**config.mk**
```make
export PLATFORM = asap7
export DESIGN_NAME = uart_rx_core
export DESIGN_NICKNAME = d
export VERILOG_FILES = /design/src/rtl/uart_pkg.sv /design/src/rtl/uart_baud_gen.sv /design/src/rtl/uart_rx_core.sv
export SDC_FILE = /design/constraint.sdc
export NUM_CORES = 1
export LEC_CHECK = 0
export ABC_AREA = 1
export BUFFER_PORTS_ARGS = -buffer_cell BUFx2_ASAP7_75t_R
export CAP_MARGIN = 20
export CORE_MARGIN = 1
export CORE_UTILIZATION = 50
export CORNER = TC
export CTS_CLUSTER_DIAMETER = 5
export DETAILED_ROUTE_END_ITERATION = 16
export GPL_TIMING_DRIVEN = 0
export MAX_ROUTING_LAYER = M5
export PLACE_DENSITY_LB_ADDON = 0.08
export SETUP_SLACK_MARGIN = 10.0
export SKIP_LAST_GASP = 1
export SYNTH_ARGS = -nofsm -noshare
export SYNTH_HDL_FRONTEND = slang
export SYNTH_SLANG_ARGS = --single-unit
```
**constraint.sdc**
```tcl
# times in ps, capacitances in fF
create_clock -name sysclk -period 318 [get_ports sysclk]
set_clock_uncertainty 20 [all_clocks]
set_input_delay 31.8 -clock sysclk [delete_from_list [all_inputs] [get_ports sysclk]]
set_output_delay 31.8 -clock sysclk [all_outputs]
set_load 5 [all_outputs]
```
**src/rtl/uart_pkg.sv**
```systemverilog
// rtl/uart_pkg.sv - shared types and constants for the UART receiver
package uart_pkg;

    typedef enum logic [2:0] {
        ST_IDLE,
        ST_START,
        ST_DATA,
        ST_PARITY,
        ST_STOP
    } rx_state_e;

    localparam int PAR_NONE = 0;
    localparam int PAR_ODD  = 1;
    localparam int PAR_EVEN = 2;

    localparam int DEFAULT_CLKS_PER_BIT = 434;

    function automatic logic majority3(input logic a, input logic b, input logic c);
        return (a & b) | (a & c) | (b & c);
    endfunction

endpackage

```
**src/rtl/uart_baud_gen.sv**
```systemverilog
// rtl/uart_baud_gen.sv - per-bit counter with mid-bit sample strobes and bit-end strobe
module uart_baud_gen
    import uart_pkg::*;
#(
    parameter int CLKS_PER_BIT = DEFAULT_CLKS_PER_BIT
) (
    input  logic sysclk,
    input  logic rst_n,
    input  logic clr,
    output logic samp_pre,
    output logic samp_mid,
    output logic samp_post,
    output logic bit_end
);

    localparam int CW = $clog2(CLKS_PER_BIT);
    localparam int H  = CLKS_PER_BIT / 2;

    localparam logic [CW-1:0] CNT_PRE  = CW'(H - 1);
    localparam logic [CW-1:0] CNT_MID  = CW'(H);
    localparam logic [CW-1:0] CNT_POST = CW'(H + 1);
    localparam logic [CW-1:0] CNT_LAST = CW'(CLKS_PER_BIT - 1);

    logic [CW-1:0] cnt_q;
    logic [CW-1:0] cnt_d;

    always_comb begin
        bit_end   = (cnt_q == CNT_LAST);
        samp_pre  = (cnt_q == CNT_PRE);
        samp_mid  = (cnt_q == CNT_MID);
        samp_post = (cnt_q == CNT_POST);
        cnt_d     = cnt_q + 1'b1;
        if (clr || bit_end) begin
            cnt_d = '0;
        end
    end

    always_ff @(posedge sysclk) begin
        if (!rst_n) begin
            cnt_q <= '0;
        end else begin
            cnt_q <= cnt_d;
        end
    end

endmodule

```
**src/rtl/uart_rx_core.sv**
```systemverilog
// rtl/uart_rx_core.sv - UART receiver: synchroniser, frame FSM, shift and error checks
module uart_rx_core
    import uart_pkg::*;
#(
    parameter int CLKS_PER_BIT = DEFAULT_CLKS_PER_BIT,
    parameter int DATA_BITS    = 8,
    parameter int PARITY       = PAR_NONE,
    parameter int STOP_BITS    = 1
) (
    input  logic                 sysclk,
    input  logic                 rst_n,
    input  logic                 rx,
    input  logic                 rx_en_sig,
    output logic [DATA_BITS-1:0] rx_data,
    output logic                 rx_done_sig,
    output logic                 parity_err,
    output logic                 frame_err,
    output logic                 busy
);

    localparam logic [3:0] IDX_DATA_LAST = 4'(DATA_BITS - 1);
    localparam logic [3:0] IDX_STOP_LAST = 4'(STOP_BITS - 1);

    logic sync1_q, sync1_d;
    logic sync2_q, sync2_d;
    logic sync3_q, sync3_d;
    logic rx_s, rx_fall;

    rx_state_e state_q, state_d;
    logic [3:0]           bit_idx_q, bit_idx_d;
    logic [DATA_BITS-1:0] shift_q, shift_d;
    logic                 samp0_q, samp0_d;
    logic                 samp1_q, samp1_d;
    logic                 par_pend_q, par_pend_d;
    logic                 stop_err_q, stop_err_d;
    logic [DATA_BITS-1:0] rx_data_q, rx_data_d;
    logic                 parity_err_q, parity_err_d;
    logic                 frame_err_q, frame_err_d;
    logic                 done_q, done_d;

    logic cnt_clr;
    logic samp_pre, samp_mid, samp_post, bit_end;
    logic maj;
    logic par_x;

    uart_baud_gen #(
        .CLKS_PER_BIT(CLKS_PER_BIT)
    ) u_baud (
        .sysclk   (sysclk),
        .rst_n    (rst_n),
        .clr      (cnt_clr),
        .samp_pre (samp_pre),
        .samp_mid (samp_mid),
        .samp_post(samp_post),
        .bit_end  (bit_end)
    );

    assign rx_s    = sync2_q;
    assign rx_fall = sync3_q & ~sync2_q;

    always_comb begin
        sync1_d      = rx;
        sync2_d      = sync1_q;
        sync3_d      = sync2_q;
        state_d      = state_q;
        bit_idx_d    = bit_idx_q;
        shift_d      = shift_q;
        par_pend_d   = par_pend_q;
        stop_err_d   = stop_err_q;
        rx_data_d    = rx_data_q;
        parity_err_d = parity_err_q;
        frame_err_d  = frame_err_q;
        done_d       = 1'b0;
        par_x        = 1'b0;
        // Counter sits at zero in IDLE so every frame starts counting from the start edge.
        cnt_clr      = (state_q == ST_IDLE);
        samp0_d      = samp_pre ? rx_s : samp0_q;
        samp1_d      = samp_mid ? rx_s : samp1_q;
        maj          = majority3(samp0_q, samp1_q, rx_s);

        case (state_q)
            ST_IDLE: begin
                if (rx_fall && rx_en_sig) begin
                    state_d    = ST_START;
                    bit_idx_d  = '0;
                    par_pend_d = 1'b0;
                    stop_err_d = 1'b0;
                end
            end
            ST_START: begin
                if (samp_post && maj) begin
                    state_d = ST_IDLE;
                end else if (bit_end) begin
                    state_d = ST_DATA;
                end
            end
            ST_DATA: begin
                if (samp_post) begin
                    shift_d = {maj, shift_q[DATA_BITS-1:1]};
                end
                if (bit_end) begin
                    if (bit_idx_q == IDX_DATA_LAST) begin
                        bit_idx_d = '0;
                        state_d   = (PARITY != PAR_NONE) ? ST_PARITY : ST_STOP;
                    end else begin
                        bit_idx_d = bit_idx_q + 1'b1;
                    end
                end
            end
            ST_PARITY: begin
                if (samp_post) begin
                    par_x      = (^shift_q) ^ maj;
                    par_pend_d = (PARITY == PAR_ODD) ? ~par_x : par_x;
                end
                if (bit_end) begin
                    state_d = ST_STOP;
                end
            end
            ST_STOP: begin
                if (samp_post) begin
                    if (!maj) begin
                        stop_err_d = 1'b1;
                    end
                    // Commit at mid-bit so a following start edge is never missed.
                    if (bit_idx_q == IDX_STOP_LAST) begin
                        rx_data_d    = shift_q;
                        parity_err_d = (PARITY != PAR_NONE) && par_pend_q;
                        frame_err_d  = stop_err_q | ~maj;
                        done_d       = 1'b1;
                        state_d      = ST_IDLE;
                    end
                end else if (bit_end) begin
                    bit_idx_d = bit_idx_q + 1'b1;
                end
            end
            default: state_d = ST_IDLE;
        endcase
    end

    always_ff @(posedge sysclk) begin
        if (!rst_n) begin
            sync1_q      <= 1'b1;
            sync2_q      <= 1'b1;
            sync3_q      <= 1'b1;
            state_q      <= ST_IDLE;
            bit_idx_q    <= '0;
            shift_q      <= '0;
            samp0_q      <= 1'b1;
            samp1_q      <= 1'b1;
            par_pend_q   <= 1'b0;
            stop_err_q   <= 1'b0;
            rx_data_q    <= '0;
            parity_err_q <= 1'b0;
            frame_err_q  <= 1'b0;
            done_q       <= 1'b0;
        end else begin
            sync1_q      <= sync1_d;
            sync2_q      <= sync2_d;
            sync3_q      <= sync3_d;
            state_q      <= state_d;
            bit_idx_q    <= bit_idx_d;
            shift_q      <= shift_d;
            samp0_q      <= samp0_d;
            samp1_q      <= samp1_d;
            par_pend_q   <= par_pend_d;
            stop_err_q   <= stop_err_d;
            rx_data_q    <= rx_data_d;
            parity_err_q <= parity_err_d;
            frame_err_q  <= frame_err_d;
            done_q       <= done_d;
        end
    end

    assign rx_data     = rx_data_q;
    assign rx_done_sig = done_q;
    assign parity_err  = parity_err_q;
    assign frame_err   = frame_err_q;
    assign busy        = (state_q != ST_IDLE);

endmodule

```
======== Yosys cells after proc, flatten, opt, wreduce, memory -nomap -nowiden ========
Cells that the tools add are included.
word-level totals
  register bits after elaboration ......... 40
  logic and storage cells ................. 79
  output and inout bits ................... 12
  input port bits ......................... 4
cells by class
  add/subtract/negate cells ............... 2
  equality and inequality tests ........... 19
  reduce and logical (&&, ||, !) cells .... 15
  mux-type cells .......................... 20
  bitwise operators ....................... 10
operators by type and width
  operator                                       number
  == test 9 x 8 -> 1 bit, second input constant  3
  2-to-1 mux 3 bit                               8
  2-to-1 mux 4 bit                               5
  inequality test 2 bit, second input constant   9
  case mux 3 bit (5 select lines)                1
  case mux 4 bit (3 select lines)                1
  adder 9 x 1 -> 9 bit, second input constant    1
  == test 9 bit, second input constant           1
  AND reduction 7 bit                            1
  == test 3 x 2 -> 1 bit, second input constant  2
  AND reduction 3 bit                            2
  nonzero test 3 bit                             2
  AND reduction 5 bit                            1
  adder 4 x 1 -> 4 bit, second input constant    1
  bitwise AND 1 bit                              4
  == test 4 x 3 -> 1 bit, second input constant  1
  zero test 4 bit                                1
  2-to-1 mux 1 bit                               4
  AND reduction 4 bit                            1
  == test 3 x 1 -> 1 bit, second input constant  1
  == test 3 bit, second input constant           1
  zero test 3 bit                                1
  inequality test 3 bit, second input constant   1
  inverter 1 bit                                 3
  other kinds (7)                                10

======== Longest topological paths before layout ========
Gate-level depths: netlist (run 1).
  word-level depth ........................ 6
  depth in mapped cells ................... 9
  gate-level depth less buffers ........... 9

======== Hierarchy ========
From an unflattened synthesis (run 1), not the netlist that was laid out.
unflattened totals
  cell total of the unflattened synthesis .. 241
  area, all modules ....................... 31.639 um^2
by module, submodules not included
  module         sequential area each (um^2)  instances  area an instance (um^2)  cells an instance
  uart_rx_core   9.040                        1          23.970                   180
  uart_baud_gen  2.624                        1          7.669                    61

======== Least setup slack after synthesis (run 1) ========
OpenSTA, ideal clock, no wires.
  path type ............................... register to register
  start ................................... register state_q[2]
  end ..................................... register bit_idx_q[0]
  required time ........................... 277.7 ps
  path buffers ............................ 0
  setup time .............................. 20.3 ps
  clock period less this slack ............ 263.0 ps
  arrival time ............................ 222.7 ps
  cell stages (with the launch flop) ...... 7
  slack ................................... 55.0 ps
  cell sequence ........................... DFFHQNx1 -> INVx2 -> AND3x1 -> AO21x1 -> AOI21x1 -> AO21x1 -> NOR2x1
between the ends
  longest elaborated chain between the ends .. 3
  elaborated cells on any way between the ends .. 10
  classes of those cells .................. eq/ne: 6; mux: 1; reduce/logical: 3
RTL lines
  item                                                                   line                 RTL
  start, declared                                                        uart_rx_core.sv:29   rx_state_e state_q, state_d;
  start signal, assigned                                                 uart_rx_core.sv:160  state_q <= state_d;
  == test 3 bit, or another cell as far along                            uart_rx_core.sv:81   case (state_q)
  inequality test 2 bit (no line) or nonzero test 3 bit (tied branches)  -
  AND reduction 5 bit (no line)                                          -
  end signal, assigned                                                   uart_rx_core.sv:161  bit_idx_q <= bit_idx_d;
  end, declared                                                          uart_rx_core.sv:30   logic [3:0] bit_idx_q, bit_idx_d;
Parallel ways exist; a longest one is shown, timed or not.
A chain may end at the register's enable or synchronous reset.

======== Final worst setup path (run 1) ========
  start ................................... register state_q[2]
  end ..................................... register bit_idx_q[2]
The elaborated chain is that of the path after synthesis.

==> results of run 1 <==
-- flip-flops by register name, summed over array words and instances (netlist names) --
signal and count:
samp0_q 1, sync3_q 1, u_baud.cnt_q 9, shift_q 8
samp1_q 1, sync1_q 1, state_q 3, rx_data 8
rx_s 1, frame_err 1, bit_idx_q 4, rx_done_sig 1
stop_err_q 1
-- final cells by class --
type                       count  area [sq um]
fill                         319         22.28
multi-input combinational    139         14.45
sequential                    40         11.66
inverter                      44         2.129
tap                           54         1.575
timing repair buffer          17         1.239
clock buffer                   7         1.006
buffer                         8        0.7290
tie                            1       0.04374
-- cell usage in the layout (no fill, tap or decap), types with 4 or more instances in the layout --
cell	netlist	layout
BUFx2	6	28
AND2x2	7	7
NOR2x1	11	11
AND3x1	13	13
NAND2x1	14	14
OR3x1	4	4
OAI21x1	12	12
DFFHQNx1	40	40
NAND3x1	4	4
AO21x1	23	23
AOI21x1	34	34
INVx1	31	31
INVx2	12	12
-- worst max-delay path, delay by kind of cell, from the launching register on --
kind            cells  cell delay (ps)
buf+inv             2               40
simple gates        2               52
compound gates      3               86
flops               1               71
-- through the flow --
step | setup slack [ps] | util (%)
after floorplan | 55.02 | -
after global placement | 36.12 | 57.22
after detailed placement | 37.48 | 57.22
after CTS | 34.29 | 59.58
after global routing | 22.19 | 59.58
final | 34.29 | 59.58
-- where the power goes --
| group | internal [uW] | switching [uW] | total [uW] |
|---|---|---|---|
| registers | 148 | 1.11 | 150 |
| logic | 5.72 | 9.11 | 14.8 |
| clock network | 60.4 | 49.8 | 110 |
| total | 215 | 60.0 | 275 |
-- cells by family (layout without fill, tap and decap cells) --
kind of cell,after synthesis,in the layout,share of synthesized area (%)
compound gates,70,70,25.78
simple gates,67,67,23.02
buf+inv,52,76,9.849
flops,40,40,40.20
fa+ha+maj,1,1,0.4523
other cells,1,1,0.1508
xor+xnor,1,1,0.5528
-- worst max path at each step --
stage | cells past startpoint | end
2_1_floorplan | 6 | bit_idx_q[0]$_SDFFE_PN0P_
3_3_place_gp | 7 | bit_idx_q[2]$_SDFFE_PN0P_
3_5_place_dp | 7 | bit_idx_q[2]$_SDFFE_PN0P_
4_1_cts | 7 | bit_idx_q[2]$_SDFFE_PN0P_
5_1_grt | 7 | bit_idx_q[2]$_SDFFE_PN0P_
6_report | 7 | bit_idx_q[2]$_SDFFE_PN0P_
-- repair_timing --
| item | 4_1_cts | 5_1_grt |
|---|---|---|
| gates resized for setup | 0 | 0 |
| hold buffers | 4 | 0 |
| endpoints found under the hold margin | 7 | 0 |
-- routing by layer --
metal  wire length [microns]  global-route usage [%]  share of wire, %
M2                       191                   14.91                44
M3                       204                   11.83                47
M4                        24                   2.144               5.5
M5                        13                   2.049               3.0
M6                         0                       -                 0
M7                         0                       -                 0
==> impl_metrics.env, run 1 <==
export IMPL_outcome="completed"
export IMPL_fin_crit_ps=283.7
export IMPL_yosysUniqueCellTypes=26
export IMPL_synth_top_area_cell="DFFHQNx1"
export IMPL_rsz0062_at_grt="no"
export IMPL_core_area_sq_um=55.11
export IMPL_drt_iter0_drc=22
export IMPL_reg2reg_to="bit_idx_q[2]$_SDFFE_PN0P_"
export IMPL_yosys_warnings=1
export IMPL_critPathArrivalTime_ps=304
export IMPL_diodes=0
export IMPL_wl_per_cell_microns=1.397
export IMPL_dieArea_sq_um=92.49
export IMPL_tns_ps=0
export IMPL_htreeDepth=2
export IMPL_root_buffer="BUFx2"
export IMPL_numPortBuffers=13
export IMPL_finalCritPeriodShare_pct=89.22
export IMPL_hold_class="input pin to flop"
export IMPL_ir_drop_uv=2150
export IMPL_grt_pass1_vias=1711
export IMPL_drive_above_1_share_pct=24.22
export IMPL_end_kind="flop"
export IMPL_crit_path_cell_trace="INVx2, AND3x1, AO21x1, AOI21x1, INVx2, NAND2x1, AOI21x1"
export IMPL_reg2reg_depth=7
export IMPL_worstSetupStartpoint="state_q[2]$_SDFFE_PN0P_"
export IMPL_clk_pin_slew_worst_paths_ps=36
export IMPL_relSlewSlack_pct=76.89
export IMPL_crit_type="flop to flop"
export IMPL_num_rows=27
export IMPL_clk_latency_ps=55
export IMPL_overflow=0
export IMPL_grt_pass1_wl_microns=727
export IMPL_placed_area_sq_um=31.54
export IMPL_rr_startpoint="state_q[2]$_SDFFE_PN0P_"
export IMPL_die_w_microns=9.617
export IMPL_synth_flop_cell="DFFHQNx1"
export IMPL_syn_to_final_growth_pct=13.17
export IMPL_synth_top_area_share_pct=40.20
export IMPL_drc_errors=0
export IMPL_clockBufferDepth=2
export IMPL_cpPeakStageDelay_ps=71
export IMPL_nets=260
export IMPL_cts_setup_buffers=0
export IMPL_tightest_slew_ps=73.95
export IMPL_ios=16
export IMPL_maxSlewViolCount=0
export IMPL_p_leak_uw=0.02980
export IMPL_total_power_uw=274.6
export IMPL_crit_path_start_kind="flop"
export IMPL_grt_max_degree=13
export IMPL_final_cells=310
export IMPL_crit_path_max_fanout=7
export IMPL_yosysMostFrequentCell="DFFHQNx1"
export IMPL_detail_route_antenna_nets=0
export IMPL_fp_dieH_microns=9.617
export IMPL_netlist_instances=232
export IMPL_worstHoldStart="rst_n"
export IMPL_synth_avg_cell_area_sq_um=0.1251
export IMPL_required_ps=339
export IMPL_cts_sinks=40
export IMPL_synth_fp_nets=236
export IMPL_netlist_area_sq_um=29.01
export IMPL_hold_depth=3
export IMPL_fmax_mhz=3525
export IMPL_final_hold_viol_count=0
export IMPL_finalSetupViolCount=0
export IMPL_cts_buffers=5
export IMPL_r2r_slack_ps=34
export IMPL_start_util_pct=52.65
export IMPL_gp_congestion=0.5870
export IMPL_via_count=1782
export IMPL_cp_slowest_cell="DFFHQNx1"
export IMPL_dp_cells=299
export IMPL_avgViaCountPerCell=5.748
export IMPL_whs_ps=4.892
export IMPL_powerDensity_nw_per_um2=8362
export IMPL_synth_seq_cells=40
export IMPL_ys_seq_area_share_pct=40.20
export IMPL_drtPass1Iterations=2
export IMPL_yosys_top_cells_area="DFFHQNx1, AOI21x1, AO21x1, OAI21x1, INVx1"
export IMPL_worstHoldEndpoint="rx_done_sig$_SDFF_PN0_"
export IMPL_grtUsageTotal_pct=8.241
export IMPL_synth_commonest_cells="DFFHQNx1, AOI21x1, INVx1"
export IMPL_wl_microns=433
export IMPL_synthArstFlopShare_pct=0
export IMPL_final_cell_area_sq_um=32.83
export IMPL_dp_hpwl_microns=324.7
export IMPL_max_cap_violations=0
export IMPL_cts_tree="done"
No activity file was read; power rests on OpenSTA's default activity.
==> run 2: changes to the inputs <==
CTS_BUF_LIST = BUFx4_ASAP7_75t_R   (was not set)
clock period = 270 ps   (was 318 ps; I/O delays follow)
==> impl_metrics.env, run 2 (synthesized netlist as in run 1, its figures left out) <==
export IMPL_relSlewSlack_pct=77.23
export IMPL_avgViaCountPerCell=5.901
export IMPL_crit_path_end="rx_data[1]$_SDFFE_PN0P_"
export IMPL_m3_usage_pct=13.23
export IMPL_ios=16
export IMPL_maxSlewViolCount=0
export IMPL_required_ps=294
export IMPL_clockBufferDepth=2
export IMPL_power_frac_comb_pct=6.3
export IMPL_max_cap_violations=0
export IMPL_netSwitchingFraction_pct=25.90
export IMPL_via_count=1965
export IMPL_dp_hpwl_microns=333
export IMPL_hold_class="input pin to flop"
export IMPL_start_util_pct=52.65
export IMPL_die_w_microns=9.617
export IMPL_core_area_sq_um=55.11
export IMPL_final_hold_viol_count=0
export IMPL_cts_buffers=5
export IMPL_clk_pin_slew_worst_paths_ps=27
export IMPL_regMostFlops="u_baud.cnt_q"
export IMPL_wl_microns=462
export IMPL_grtUsageTotal_pct=9.002
export IMPL_m2_usage_pct=16.00
export IMPL_crit_path_start_kind="flop"
export IMPL_wl_m3_microns=223
export IMPL_fin_crit_ps=267.5
export IMPL_tightest_slew_ps=72.85
export IMPL_crit_path_max_fanout=10
export IMPL_ir_drop_uv=2685
export IMPL_clk_latency_ps=57
export IMPL_worstSetupStartpoint="state_q[1]$_SDFFE_PN0P_"
export IMPL_finalCritPeriodShare_pct=99.06
export IMPL_wl_m2_microns=201
export IMPL_busiest_layer="M2"
export IMPL_critPathArrivalTime_ps=292
export IMPL_crit_path_cell_trace="AND3x2, INVx2, OR3x1, BUFx6f, AO21x1, AOI21x1"
export IMPL_nets=282
export IMPL_drtPass1Iterations=2
export IMPL_dieArea_sq_um=92.49
export IMPL_r2r_slack_ps=3
export IMPL_reg2reg_depth=6
export IMPL_cp_slowest_cell="DFFHQNx1"
export IMPL_detail_route_antenna_nets=0
export IMPL_htreeDepth=2
export IMPL_power_report_internal_total_uw=222.8
export IMPL_overflow=0
export IMPL_reg2reg_to="rx_data[1]$_SDFFE_PN0P_"
export IMPL_gp_congestion=0.5883
export IMPL_diodes=0
export IMPL_grt_max_degree=15
export IMPL_drc_errors=0
export IMPL_drt_iter0_drc=7
export IMPL_dr_wl_m4_microns=23
export IMPL_total_power_uw=300.7
export IMPL_grt_pass1_vias=1827
export IMPL_outcome="completed"
export IMPL_fp_dieH_microns=9.617
export IMPL_tns_ps=0
export IMPL_powerDensity_nw_per_um2=8618
export IMPL_use_m4_pct=2.235
export IMPL_cpPeakStageDelay_ps=77
export IMPL_largest_register_ffs=9
export IMPL_switching_power_uw=77.89
export IMPL_n_fill_cell=296
export IMPL_syn_to_final_growth_pct=20.25
export IMPL_multi_input_area_sq_um=14.68
export IMPL_fmax_mhz=3739
export IMPL_drive_above_1_share_pct=33.69
export IMPL_wl_per_cell_microns=1.387
export IMPL_crit_cells=6
export IMPL_crit_type="flop to flop"
export IMPL_p_leak_uw=0.03454
export IMPL_final_cell_mix="DFFHQNx1, AOI21x1, INVx1"
export IMPL_final_common_cell="DFFHQNx1"
export IMPL_rsz0062_at_grt="yes"
export IMPL_path_buf_inv=2
export IMPL_num_rows=27
export IMPL_grt_pass1_wl_microns=801
export IMPL_final_seq_area_sq_um=11.66
export IMPL_pwr_share_seq_pct=58.7
export IMPL_cp_top_family="simple AND/OR/NAND/NOR gates"
export IMPL_cts_sinks=40
export IMPL_rr_startpoint="state_q[1]$_SDFFE_PN0P_"
export IMPL_numPortBuffers=13
export IMPL_p_clk_share_pct=35.0
export IMPL_root_buffer="BUFx4"
export IMPL_end_kind="flop"
export IMPL_finalSetupViolCount=0
export IMPL_cts_tree="done"
run 2: what timing repair did:
action                                  in CTS  in global routing
setup buffers                               13                  8
hold buffers                                 5                  0
pin swaps                                    4                  6
endpoints found under the setup margin      33                 33
hold endpoints to repair                     7                  0
resized for setup                            7                  6
run 2: worst min-delay path by stage:
stage | from | slack (ps) | cells after the start | to
floorplan | rx | 18 | 1 | sync1_q$_SDFF_PN1_
global placement | sync1_q$_SDFF_PN1_ | 26 | 1 | rx_s$_SDFF_PN1_
detailed placement | sync1_q$_SDFF_PN1_ | 27 | 1 | rx_s$_SDFF_PN1_
CTS | rx | 3 | 4 | sync1_q$_SDFF_PN1_
global route | rx | 3 | 4 | sync1_q$_SDFF_PN1_
finish | rx | 4 | 4 | sync1_q$_SDFF_PN1_
run 2: power by group through the flow:
| stage | logic (uW) | clock network (uW) | registers [uW] |
|---|---|---|---|
| 4_1_cts | 18.1 | 107 | 177 |
| 5_1_grt | 20.0 | 112 | 177 |
| 3_3_place_gp | 16.5 | 0 | 184 |
| 3_5_place_dp | 16.5 | 0 | 184 |
| 2_1_floorplan | 14.4 | 0 | 184 |
| 6_report | 18.9 | 105 | 177 |
run 2: cell type report:
type / count / share of cell area (%)
tie: 1 / 0.1254
clock inverter: 3 / 0.7940
multi-input combinational: 139 / 42.08
buffer: 8 / 2.298
tap: 54 / 4.513
inverter: 44 / 6.227
sequential: 40 / 33.43
clock buffer: 5 / 1.463
timing repair buffer: 39 / 9.068
run 2: worst register-to-register path, stage by stage (launching register included):
cell	delay, ps
DFFHQNx1	77
AND3x2	45
INVx2	16
OR3x1	34
BUFx6f	24
AO21x1	27
AOI21x1	13
run 2: layer usage:
layer / share of wire (%) / vias to the layer above
M6: 0 / 0
M2: 44 / 1056
M4: 5.0 / 17
M7: 0 / -
M5: 3.0 / 0
M1: - / 838
M3: 48 / 54
run 2: through the flow:
stage	instances	util, %	setup slack (ps)	hold slack, ps	area, sq um
final	333	63.31	2.545	4.342	34.89
after CTS	325	61.72	5.167	2.568	34.02
after detailed placement	299	57.22	-7.404	26.51	31.54
after floorplan	232	-	7.881	17.67	29.01
after global placement	299	57.22	-7.536	25.79	31.54
after global routing	333	63.31	-3.793	3.340	34.89
==> run 3: changes to the inputs <==
CORE_UTILIZATION = 60   (was 50)
CTS_BUF_LIST = BUFx2_ASAP7_75t_R BUFx4_ASAP7_75t_R BUFx8_ASAP7_75t_R   (was BUFx4_ASAP7_75t_R)
==> impl_metrics.env, run 3 (synthesized netlist as in run 1, its figures left out) <==
export IMPL_crit_path_max_fanout=5
export IMPL_syn_to_final_growth_pct=26.43
export IMPL_grt_max_degree=15
export IMPL_outcome="finished, violations left"
export IMPL_power_frac_comb_pct=7.0
export IMPL_overflow=0
export IMPL_drive_above_1_share_pct=38.57
export IMPL_htreeDepth=2
export IMPL_finalSetupViolCount=4
export IMPL_wl_microns=468
export IMPL_dp_hpwl_microns=306.6
export IMPL_path_common_cell="INVx2"
export IMPL_dieArea_sq_um=80.16
export IMPL_die_w_microns=8.953
export IMPL_numPortBuffers=13
export IMPL_rsz0062_at_grt="yes"
export IMPL_crit_type="flop to flop"
export IMPL_root_buffer="BUFx2"
export IMPL_avgViaCountPerCell=5.848
export IMPL_final_cell_mix="DFFHQNx1, AOI21x1, BUFx3"
export IMPL_final_hold_viol_count=0
export IMPL_powerDensity_nw_per_um2=7777
export IMPL_dp_slack_ps=-6.132
export IMPL_drtPass1Iterations=2
export IMPL_drt_iter0_drc=8
export IMPL_end_kind="flop"
export IMPL_ir_drop_uv=2763
export IMPL_cts_tree="done"
export IMPL_largest_register_ffs=9
export IMPL_cts_buffers=5
export IMPL_required_ps=293
export IMPL_cts_sinks=40
export IMPL_pwr_share_seq_pct=61.7
export IMPL_p_clk_share_pct=31.3
export IMPL_tightest_slew_ps=69.63
export IMPL_start_util_pct=62.19
export IMPL_ios=16
export IMPL_drc_errors=0
export IMPL_clk_pin_slew_worst_paths_ps=41
export IMPL_maxSlewViolCount=0
export IMPL_wl_per_cell_microns=1.364
export IMPL_clockBufferDepth=2
export IMPL_switching_power_uw=76.93
export IMPL_fin_crit_ps=272.7
export IMPL_relSlewSlack_pct=78.24
export IMPL_num_rows=25
export IMPL_setup_slack_ps=-2.707
export IMPL_diodes=0
export IMPL_finalCritPeriodShare_pct=101.0
export IMPL_final_common_cell="DFFHQNx1"
export IMPL_netSwitchingFraction_pct=26.96
export IMPL_detail_route_antenna_nets=0
export IMPL_core_area_sq_um=46.66
export IMPL_regMostFlops="u_baud.cnt_q"
export IMPL_cp_top_family="flip-flops"
export IMPL_via_count=2006
export IMPL_crit_path_start_kind="flop"
export IMPL_gp_congestion=0.5352
export IMPL_crit_path_cell_trace="INVx2, AND3x4, INVx2, OR3x1, BUFx3, AO21x1, AOI21x1"
export IMPL_grtUsageTotal_pct=9.969
export IMPL_clk_latency_ps=56
export IMPL_violations="setup timing"
export IMPL_fp_dieH_microns=8.953
export IMPL_nets=296
export IMPL_hold_class="input pin to flop"
export IMPL_grt_pass1_wl_microns=784
export IMPL_critPathArrivalTime_ps=295
export IMPL_fmax_mhz=3667
export IMPL_path_buf_inv=3
export IMPL_grt_pass1_vias=1958
export IMPL_power_report_internal_total_uw=208.3
export IMPL_cp_slowest_cell="DFFHQNx1"
export IMPL_cpPeakStageDelay_ps=74
export IMPL_p_leak_uw=0.03882
export IMPL_whs_ps=7.190
export IMPL_max_cap_violations=0
[run 3: metal layers]
layer | routed length, microns | part of all wire [%] | GRT usage, %
M2 | 182 | 39 | 15.77
M6 | 0 | 0 | -
M4 | 31 | 6.6 | 2.571
M5 | 7 | 1.5 | 2.088
M3 | 246 | 53 | 16.51
M7 | 0 | 0 | -
[run 3: cell type report]
class | count | area, sq um
sequential | 40 | 11.68
clock inverter | 3 | 0.2770
tap | 50 | 1.458
buffer | 8 | 0.8748
inverter | 44 | 2.260
tie | 1 | 0.04374
fill | 228 | 9.973
timing repair buffer | 53 | 4.549
clock buffer | 5 | 0.3645
multi-input combinational | 139 | 15.18
[run 3: timing repair]
| item | CTS | global route |
|---|---|---|
| endpoints found under the hold margin | 7 | 1 |
| setup buffers | 28 | 5 |
| gates cloned | 1 | 0 |
| gates resized for setup | 17 | 16 |
| endpoints found under the setup margin | 33 | 32 |
| hold buffers | 5 | 1 |
| pin swaps | 10 | 18 |
[run 3: final timing paths]
kind | from | to | slack, ps | depth (start not counted)
setup / recovery | state_q[2]$_SDFFE_PN0P_ | rx_data[3]$_SDFFE_PN0P_ | -3 | 7
setup reg to reg | state_q[2]$_SDFFE_PN0P_ | rx_data[3]$_SDFFE_PN0P_ | -3 | 7
hold reg to reg | sync1_q$_SDFF_PN1_ | rx_s$_SDFF_PN1_ | 25 | 1
hold / removal | rx_en_sig | state_q[0]$_SDFFE_PN0P_ | 7 | 5
[run 3: tightest hold or removal path: cells and delay by family]
kind / cells / cell delay [ps]
and+or+nand+nor: 2 / 40
AOI/OAI and AO/OA: 1 / 9
buffers and inverters: 2 / 25
[run 3: per-stage QoR]
stage | std cells | setup TNS (ps) | utilization, % | cell area, sq um | power, uW
global route | 343 | -100.2 | 78.63 | 36.68 | 292.8
global placement | 295 | -44.22 | 67.34 | 31.42 | 200.6
CTS | 337 | -3.947 | 76.09 | 35.50 | 285.3
floorplan | 232 | 0 | - | 29.01 | 198.5
detailed placement | 295 | -47.34 | 67.34 | 31.42 | 200.5
finish | 343 | -7.917 | 78.63 | 36.68 | 285.3
[run 3: power by group through the flow]
stage | combinational (uW) | clock (uW) | sequential (uW)
after floorplan | 14.4 | 0 | 184
after global placement | 16.4 | 0 | 184
after detailed placement | 16.3 | 0 | 184
after CTS | 18.6 | 90.8 | 176
after global routing | 20.8 | 95.8 | 176
final | 20.0 | 89.3 | 176
